[src/rtl/mem_access_ctrl_if.sv]
// Data-memory bus between the MEM-stage controller (master) and the memory (slave).
// Signal names keep the controller's point of view: _o is driven by the controller, _i by the memory.
interface mem_access_ctrl_if;
   logic        mem_req_o;
   logic        mem_we_o;
   logic [31:0] mem_addr_o;
   logic [31:0] mem_wdata_o;
   logic        mem_ack_i;
   logic [31:0] mem_rdata_i;

   modport master (
      output mem_req_o, mem_we_o, mem_addr_o, mem_wdata_o,
      input  mem_ack_i, mem_rdata_i
   );

   modport slave (
      input  mem_req_o, mem_we_o, mem_addr_o, mem_wdata_o,
      output mem_ack_i, mem_rdata_i
   );
endinterface

[src/rtl/mem_access_ctrl.sv]
// MEM-stage access controller: runs EX/MEM loads/stores against a variable-latency
// data memory over req/ack, stalling the pipeline until the access completes or aborts.
module mem_access_ctrl #(
   parameter int TO_CYCLES = 255,
   parameter int TO_W      = 8
) (
   input  logic               clk_i,
   input  logic               rst_i,
   input  logic               MemRead_i,
   input  logic               MemWrite_i,
   input  logic [31:0]        Addr_i,
   input  logic [31:0]        WrData_i,
   output logic               stall_o,
   output logic [31:0]        RdData_o,
   output logic               RdValid_o,
   output logic               err_o,
   mem_access_ctrl_if.master  mem
);

   typedef enum logic [1:0] {IDLE = 2'd0, BUSY = 2'd1, DONE = 2'd2} state_t;

   localparam logic [TO_W-1:0] TO_LAST = TO_W'(TO_CYCLES - 1);

   state_t            state_q, state_d;
   logic [TO_W-1:0]   cnt_q, cnt_d;
   logic              req_q, req_d;
   logic              we_q, we_d;
   logic [31:0]       addr_q, addr_d;
   logic [31:0]       wdata_q, wdata_d;
   logic [31:0]       rdata_q, rdata_d;
   logic              rdvalid_q, rdvalid_d;
   logic              err_q, err_d;

   logic access, aligned, timeout;

   assign access  = MemRead_i | MemWrite_i;
   assign aligned = (Addr_i[1:0] == 2'b00);
   assign timeout = (cnt_q == TO_LAST);

   always_ff @(posedge clk_i or negedge rst_i) begin
      if (!rst_i) begin
         state_q   <= IDLE;
         cnt_q     <= '0;
         req_q     <= 1'b0;
         we_q      <= 1'b0;
         addr_q    <= 32'h0;
         wdata_q   <= 32'h0;
         rdata_q   <= 32'h0;
         rdvalid_q <= 1'b0;
         err_q     <= 1'b0;
      end else begin
         state_q   <= state_d;
         cnt_q     <= cnt_d;
         req_q     <= req_d;
         we_q      <= we_d;
         addr_q    <= addr_d;
         wdata_q   <= wdata_d;
         rdata_q   <= rdata_d;
         rdvalid_q <= rdvalid_d;
         err_q     <= err_d;
      end
   end

   always_comb begin
      state_d   = state_q;
      cnt_d     = cnt_q;
      req_d     = req_q;
      we_d      = we_q;
      addr_d    = addr_q;
      wdata_d   = wdata_q;
      rdata_d   = rdata_q;
      rdvalid_d = 1'b0;
      err_d     = 1'b0;
      case (state_q)
         IDLE: begin
            if (access && aligned) begin
               // A simultaneous read+write is issued as a write; the read is dropped.
               state_d = BUSY;
               req_d   = 1'b1;
               we_d    = MemWrite_i;
               addr_d  = {Addr_i[31:2], 2'b00};
               wdata_d = WrData_i;
               cnt_d   = '0;
            end else if (access) begin
               state_d = DONE;
               err_d   = 1'b1;
            end
         end
         BUSY: begin
            // Ack takes priority over a timeout expiring in the same cycle.
            if (mem.mem_ack_i) begin
               state_d = DONE;
               req_d   = 1'b0;
               if (!we_q) begin
                  rdata_d   = mem.mem_rdata_i;
                  rdvalid_d = 1'b1;
               end
            end else if (timeout) begin
               state_d = DONE;
               req_d   = 1'b0;
               rdata_d = 32'h0;
               err_d   = 1'b1;
            end else begin
               cnt_d = cnt_q + 1'b1;
            end
         end
         DONE:    state_d = IDLE;
         default: state_d = IDLE;
      endcase
   end

   // Gated by reset so the pipeline is released the instant reset asserts.
   always_comb begin
      stall_o = 1'b0;
      if (rst_i) begin
         case (state_q)
            IDLE:    stall_o = access && aligned;
            BUSY:    stall_o = 1'b1;
            default: stall_o = 1'b0;
         endcase
      end
   end

   assign RdData_o        = rdata_q;
   assign RdValid_o       = rdvalid_q;
   assign err_o           = err_q;
   assign mem.mem_req_o   = req_q;
   assign mem.mem_we_o    = we_q;
   assign mem.mem_addr_o  = addr_q;
   assign mem.mem_wdata_o = wdata_q;

endmodule

[src/flat_wrapper.sv]
// flat-port wrapper written by rule: the top's interface ports become plain ports
module mem_access_ctrl_flat 
#(
   parameter int TO_CYCLES = 255,
   parameter int TO_W      = 8
)
  (clk_i, rst_i, MemRead_i, MemWrite_i, Addr_i, WrData_i, stall_o, RdData_o, RdValid_o, err_o, mem_mem_req_o, mem_mem_we_o, mem_mem_addr_o, mem_mem_wdata_o, mem_mem_ack_i, mem_mem_rdata_i);
  mem_access_ctrl_if mem_i ();
  input  logic clk_i;
  input  logic rst_i;
  input  logic MemRead_i;
  input  logic MemWrite_i;
  input  logic [31:0] Addr_i;
  input  logic [31:0] WrData_i;
  output logic stall_o;
  output logic [31:0] RdData_o;
  output logic RdValid_o;
  output logic err_o;
  output wire logic [$bits(mem_i.mem_req_o)-1:0] mem_mem_req_o;
  output wire logic [$bits(mem_i.mem_we_o)-1:0] mem_mem_we_o;
  output wire logic [$bits(mem_i.mem_addr_o)-1:0] mem_mem_addr_o;
  output wire logic [$bits(mem_i.mem_wdata_o)-1:0] mem_mem_wdata_o;
  input wire logic [$bits(mem_i.mem_ack_i)-1:0] mem_mem_ack_i;
  input wire logic [$bits(mem_i.mem_rdata_i)-1:0] mem_mem_rdata_i;
  assign mem_mem_req_o = mem_i.mem_req_o;
  assign mem_mem_we_o = mem_i.mem_we_o;
  assign mem_mem_addr_o = mem_i.mem_addr_o;
  assign mem_mem_wdata_o = mem_i.mem_wdata_o;
  assign mem_i.mem_ack_i = mem_mem_ack_i;
  assign mem_i.mem_rdata_i = mem_mem_rdata_i;
  mem_access_ctrl #(.TO_CYCLES(TO_CYCLES), .TO_W(TO_W)) u_core (.clk_i(clk_i), .rst_i(rst_i), .MemRead_i(MemRead_i), .MemWrite_i(MemWrite_i), .Addr_i(Addr_i), .WrData_i(WrData_i), .stall_o(stall_o), .RdData_o(RdData_o), .RdValid_o(RdValid_o), .err_o(err_o), .mem(mem_i));
endmodule
[config.mk]
export PLATFORM = asap7
export DESIGN_NAME = mem_access_ctrl_flat
export DESIGN_NICKNAME = d
export VERILOG_FILES = /design/src/rtl/mem_access_ctrl_if.sv /design/src/rtl/mem_access_ctrl.sv /design/src/flat_wrapper.sv
export SDC_FILE = /design/constraint.sdc
export NUM_CORES = 1
export LEC_CHECK = 0
export ABC_AREA = 1
export BUFFER_PORTS_ARGS = -buffer_cell BUFx2_ASAP7_75t_R
export CAP_MARGIN = 5
export CELL_PAD_IN_SITES_DETAIL_PLACEMENT = 0
export CELL_PAD_IN_SITES_GLOBAL_PLACEMENT = 1
export CORE_ASPECT_RATIO = 1.1
export CORE_MARGIN = 0.5
export CORE_UTILIZATION = 40
export CORNER = TC
export DETAILED_ROUTE_END_ITERATION = 7
export MAX_ROUTING_LAYER = M5
export PLACE_DENSITY_LB_ADDON = 0.1
export SLEW_MARGIN = 20
export SYNTH_ARGS = -nofsm -noshare
export SYNTH_HDL_FRONTEND = slang
export SYNTH_SLANG_ARGS = --single-unit
[constraint.sdc]
# times in ps, capacitances in fF
create_clock -name clk_i -period 746 [get_ports clk_i]
set_input_delay 149.2 -clock clk_i [delete_from_list [all_inputs] [get_ports clk_i]]
set_output_delay 149.2 -clock clk_i [all_outputs]
set_load 2 [all_outputs]
==> results.md, run 1 <==
* DRT M2 WL at 589 µm
* GR Util All Layers at 0.120
* Starting DRC count in detailed routing at 116
* Total Neg Setup Slack at 0 ps
* Drt drc at 0
* Detailed placer's ending HPWL at 1.16 mm
* Worst path slowest cell: BUFx3
* Routed WL at 1.58 mm
* DR WL M4 at 156 µm
* H-Tree Depth at 3
* Register area share after synthesis at 0.545
* Die area at 216 µm²
* CP startpoint kind: input port
* RSZ-0062 raised after global routing: no
* Core area at 186 µm²
* Predominant post-synthesis flop cell: DFFASRHQNx1
* Pins Over Slew Limit at 0
* Layout cell share with drive strength beyond 1 at 0.353
* Max Cap Viol at 0
* Leading cell type in the layout, fill and taps excluded: BUFx2
* Vias/cell at 5.67
* Worst clock skew at 4.36 ps
* Diodes inserted at 0
* Worst rel slew slack at 0.289
* Crit path cell chain: BUFx2 > OR2x2 > NAND3x2 > INVx2 > BUFx3 > OA21x2 > BUFx2
* Initial Util at 0.403
* Commonest cells after routing, fill and taps aside: BUFx2 (200), INVx1 (141), DFFASRHQNx1 (108), TIEHIx1 (108), AO21x1 (70)
* CP delay by family, top: buffers and inverters
* CTS Root Cell: BUFx4
* Via count at 5390
* Synthesized cell area at 75.1 µm²
* Power density cells at 8080 mW/mm²
* Flip-flop and latch count after synthesis at 108
* Final hold viol count at 0
* Cell count after synthesis at 545
* Gp weighted congestion at 0.598
* Worst-case clock buffer depth at 2
* First-pass GRT wire length at 2.53 mm
* Largest cells by area after synthesis: DFFASRHQNx1 (55%), INVx1 (8.2%), AO21x1 (8.2%)
* Clk pwr share at 0.114
* Final Instance Area at 97.5 µm²
* Max frequency at 2010 MHz
* Vias in the first global route at 5494
* NumNets Final at 940
* Post-synth top area cell: DFFASRHQNx1
* WP buf/inv at 4
* Worst min-delay path class: reg2reg
* Post-place setup slack at 241 ps
* Fin crit period at 498 ps
* Global route overflow at 0
* Switching Share at 0.361
* Post-CTS resize count at 0
* Synth top area share at 0.545
* Comb power frac at 0.478
* Crit path top cell by count: BUFx2
* Num ports at 202
* Wire per inst at 1.66 µm
* Die Span Y at 15.4 µm
* FP Rows at 53
* Placed cell area at 95.5 µm²
* Yosys Warn Count at 1
* Largest net degree at the start of global routing at 72
* CTS Sinks at 108
* Synth-to-Final Area Change at 29.8%
* Die W at 14.1 µm
* Peak supply drop at 0.00170 V
* Status: complete, no violations
* Post-CTS setup buffers at 0
* Critical-path maximum fanout at 64
* Biggest cell delay along the critical path at 63 ps
* Leak Pwr at 62.2 nW
* Period utilization at 0.667
* Worst setup path class: in2out
* CP endpoint kind: output port
* Endpoints failing setup at 0
* CTS Buf Count at 9
* Worst-path clk slew at 30 ps
* Reg power frac at 0.408
* Clock Latency Late Sink at 66 ps
* 1st-pass router iterations at 3
* Syn avg cell area at 0.138 µm²
* Power Internal at 0.503 mW
* Worst setup margin at 248 ps
* Worst Max-Slew Pin Slew at 228 ps
* M3 wire len at 765 µm
* Switch Pwr at 0.284 mW
* Port Buffer Count at 199
* CTS tree: built
* Netlist cell types at 26
* Antenna Nets Post-Route at 0
* Crit path DAT at 348 ps
* # hold bufs at CTS at 0
* Async SR Flop Fraction at 1.00
* Overall power at 0.787 mW
* Worst path required time at 597 ps
* Util after Layout at 0.523
worst paths after layout:
check / from / end / slack [ps] / depth (start not counted)
max: MemWrite_i / stall_o / 248 / 7
max reg2reg: u_core.state_q[0] / u_core.cnt_q[5] / 407 / 8
max in group asynchronous: rst_i / u_core.mem.mem_addr_o[13] / 490 / 2
min in group asynchronous: rst_i / u_core.RdData_o[25] / 97 / 1
min reg2reg: u_core.RdData_o[20] / u_core.RdData_o[20] / 54 / 1
min: u_core.RdData_o[20] / u_core.RdData_o[20] / 54 / 1
sequential cells by signal, indices dropped and copies added, names as in the netlist:
register / cells
u_core.RdValid_o: 1
u_core.RdData_o: 32
u_core.state_q: 2
u_core.mem.mem_we_o: 1
u_core.mem.mem_req_o: 1
u_core.mem.mem_addr_o: 30
u_core.mem.mem_wdata_o: 32
u_core.err_o: 1
u_core.cnt_q: 8
kinds of logic (layout without fill, tap and decap cells):
family / count (synthesis) / after routing / synth area share
simple gates: 138 / 138 / 0.176
compound gates: 120 / 120 / 0.159
buf+inv: 176 / 367 / 0.117
xor+xnor: 1 / 1 / 0.00214
flops: 108 / 108 / 0.545
other cells: 2 / 110 / 0.00117
power by group through the flow:
stage	registers, mW	logic [mW]	clock network (mW)
floorplan	0.318	0.264	0
finish	0.321	0.376	0.0900
detailed placement	0.328	0.374	0
global placement	0.327	0.372	0
CTS	0.322	0.376	0.0929
global route	0.326	0.397	0.0974
routing by layer:
metal | GRT usage | vias to the layer above | share of wire
M7 | - | - | 0
M6 | - | 0 | 0
M5 | 0.0285 | 0 | 0.044
M4 | 0.0384 | 113 | 0.099
M3 | 0.182 | 311 | 0.48
M2 | 0.203 | 2832 | 0.37
M1 | - | 2134 | -
cell type report:
cell class              instances  area [µm²]
flip-flops and latches        108        40.9
multi-input cells             259        25.3
well taps                     106        3.09
inverters                     145        6.42
fillers                      1060        88.8
clock buffers                  12        1.27
tie cells                     110        4.81
repair buffers                206        15.3
clock inverters                 4       0.394
metrics by stage:
step / hold WS [ps] / cells
global placement: 56.3 / 932
CTS: 55.1 / 948
global route: 55.7 / 950
finish: 54.3 / 950
detailed placement: 56.8 / 932
floorplan: 54.8 / 653
cells in the mapped netlist, drive strengths merged, types with 3 or more instances:
cell type,n
AND2,67
NAND2,14
INV,145
BUF,31
DFFASRHQN,108
AO21,70
OR4,32
AOI21,5
AND3,3
OAI21,44
NAND3,5
NOR2,12
No activity file was read; power rests on OpenSTA's default activity.
==> run 2, diff against run 1 <==
--- a/config.mk
+++ b/config.mk
@@ -5,14 +5,14 @@
 export SDC_FILE = /design/constraint.sdc
 export NUM_CORES = 1
 export LEC_CHECK = 0
-export ABC_AREA = 1
+export ABC_AREA = 0
 export BUFFER_PORTS_ARGS = -buffer_cell BUFx2_ASAP7_75t_R
 export CAP_MARGIN = 5
 export CELL_PAD_IN_SITES_DETAIL_PLACEMENT = 0
 export CELL_PAD_IN_SITES_GLOBAL_PLACEMENT = 1
 export CORE_ASPECT_RATIO = 1.1
 export CORE_MARGIN = 0.5
-export CORE_UTILIZATION = 40
+export CORE_UTILIZATION = 39
 export CORNER = TC
 export DETAILED_ROUTE_END_ITERATION = 7
 export MAX_ROUTING_LAYER = M5
==> constraint.sdc (replaced) <==
# times in ps, capacitances in fF
create_clock -name clk_i -period 500 [get_ports clk_i]
set_input_delay 100 -clock clk_i [delete_from_list [all_inputs] [get_ports clk_i]]
set_output_delay 100 -clock clk_i [all_outputs]
set_load 2 [all_outputs]
==> results.md, run 2 <==
* FP Rows at 51
* Worst path required time at 400 ps
* Worst rel slew slack at 0.332
* Antenna Nets Post-Route at 0
* Die area at 203 µm²
* Gp weighted congestion at 0.606
* Sink of the worst hold path: u_core.RdData_o[12]
* 1st-pass router iterations at 4
* Commonest cells after routing, fill and taps aside: BUFx2 (198), DFFASRHQNx1 (108), TIEHIx1 (108), INVx1 (105), AO21x1 (67)
* Simple-Gate Fraction of Synth Area at 0.128
* Port Buffer Count at 199
* Endpoints failing setup at 0
* Status: complete, no violations
* Reg-to-Reg End: u_core.cnt_q[6]
* Compound-cell area share of the yosys netlist at 0.176
* Async SR Flop Fraction at 1.00
* Diodes inserted at 0
* Drt drc at 0
* # hold bufs at CTS at 0
* CP delay by family, top: flip-flops
* Wire per inst at 1.64 µm
* Peak supply drop at 0.00231 V
* Max Cap Viol at 0
* Post-CTS setup buffers at 0
* GR peak layer: M2
* Worst Max-Slew Pin Slew at 214 ps
* Detailed placer's ending HPWL at 1.03 mm
* Post-synth top cells: DFFASRHQNx1 (108), INVx1 (105), AO21x1 (67)
* Top-count cell post-synth: DFFASRHQNx1
* CP startpoint kind: flop
* Core area at 173 µm²
* Largest cells by area after synthesis: DFFASRHQNx1 (60%), AO21x1 (8.6%), AND2x2 (8.4%)
* Predominant post-synthesis flop cell: DFFASRHQNx1
* Finished Layout Cells at 855
* Main combinational cell family by area after synthesis: compound AO/OA/AOI/OAI gates
* Critical-path maximum fanout at 7
* Synthesized cell area at 68.5 µm²
* H-Tree Depth at 3
* Placed cells at 841
* FILL cells at 988
* Leak Pwr at 59.8 nW
* Hold path cells at 2
* CTS Root Cell: BUFx4
* Util after Layout at 0.524
* Reg-to-reg slack, setup at 163 ps
* CTS Sinks at 108
* CP endpoint kind: output port
* Max frequency at 2790 MHz
* Post-CTS resize count at 0
* Vias/cell at 5.82
* Worst-path clk slew at 30 ps
* Layout cell share with drive strength beyond 1 at 0.438
* Syn avg cell area at 0.153 µm²
* Register area share after synthesis at 0.597
* Flip-flop and latch count after synthesis at 108
* Clock Latency Late Sink at 65 ps
* Total Neg Setup Slack at 0 ps
* Initial Util at 0.396
* WP buf/inv at 1
* Worst-case clock buffer depth at 2
* Fin crit period at 358 ps
* Worst clock skew at 4.03 ps
* First-pass GRT wire length at 2.27 mm
* RSZ-0062 raised after global routing: no
* Num ports at 202
* NumNets Final at 851
* M4 GRT Util at 0.0251
* Global route overflow at 0
* Power density cells at 9990 mW/mm²
* Netlist cell types at 28
* Routed WL at 1.40 mm
* Crit path cell chain: NAND2x1 > NOR3x1 > OA21x2 > BUFx2
* Vias in the first global route at 5116
* Synth-to-Final Area Change at 32.6%
* Worst min-delay path class: in2reg
* Starting DRC count in detailed routing at 101
* Adder-cell share of the synthesized area at 0
* R2R cell count at 5
* Post-synth top area cell: DFFASRHQNx1
* Pins Over Slew Limit at 0
* Worst path slowest cell: DFFASRHQNx1
* Grt M2 use at 0.182
* Final hold viol count at 0
* Global Route M3 Usage at 0.176
* Die W at 13.6 µm
* Period utilization at 0.717
* Multi-input gate area at 21.0 µm²
* Cell count after synthesis at 449
* Via count at 4972
* RR Startpoint: u_core.state_q[1]
* GR Util All Layers at 0.113
* Worst setup path class: reg2out
* Largest net degree at the start of global routing at 65
* CTS tree: built
* Min-delay src: mem_mem_rdata_i[12]
* FF+latch area at 40.9 µm²
* Critical Path Start: u_core.state_q[1]
* Yosys Warn Count at 1
* Synth top area share at 0.597
* Biggest cell delay along the critical path at 85 ps
* Crit path DAT at 258 ps
* CTS Buf Count at 9
* Leading cell type in the layout, fill and taps excluded: BUFx2
* Post-synthesis xor/xnor area fraction at 0.00234
* Die Span Y at 14.9 µm
## run 2: layer usage
layer | wire length [µm] | vias to the layer above | part of all wire
M5 | 93 | 0 | 0.066
M4 | 121 | 123 | 0.086
M6 | 0 | 0 | 0
M2 | 503 | 2646 | 0.36
M7 | 0 | - | 0
M3 | 683 | 311 | 0.49
M1 | - | 1892 | -
## run 2: cell type report
cell class	instances	share of cell area
inverter	106	0.0512
clock buffer	10	0.0120
multi-input combinational	211	0.231
timing repair buffer	204	0.165
tap	102	0.0327
clock inverter	4	0.00353
sequential	108	0.451
tie	110	0.0530
## run 2: how the worst max path moves through the flow
stage                     cells past startpoint               to  slack [ps]
after CTS                                     4          stall_o         138
after floorplan                               4          stall_o         204
after global routing                          4          stall_o         129
final                                         4          stall_o         142
after detailed placement                      6  u_core.cnt_q[6]         166
after global placement                        6  u_core.cnt_q[6]         170
## run 2: per-stage QoR
step	hold WS (ps)	worst slack [ps]	area, µm²	power (mW)
global route	43.7	129	90.8	0.944
CTS	46.8	138	90.8	0.915
global placement	67.7	170	89.4	0.792
detailed placement	67.7	166	89.4	0.793
floorplan	69.0	204	73.2	0.646
finish	49.5	142	90.8	0.908
## run 2: cell families after synthesis
kind of cell	count (synthesis)
AO/OA/AOI/OAI	113
XOR/XNOR	1
buffers and inverters	128
flip-flops	108
other	2
AND/OR/NAND/NOR	97
## run 2: power by group
| part | internal [mW] | switching [mW] |
|---|---|---|
| Sequential | 0.368 | 0.0344 |
| Clock | 0.0430 | 0.0800 |
| Combinational | 0.185 | 0.198 |
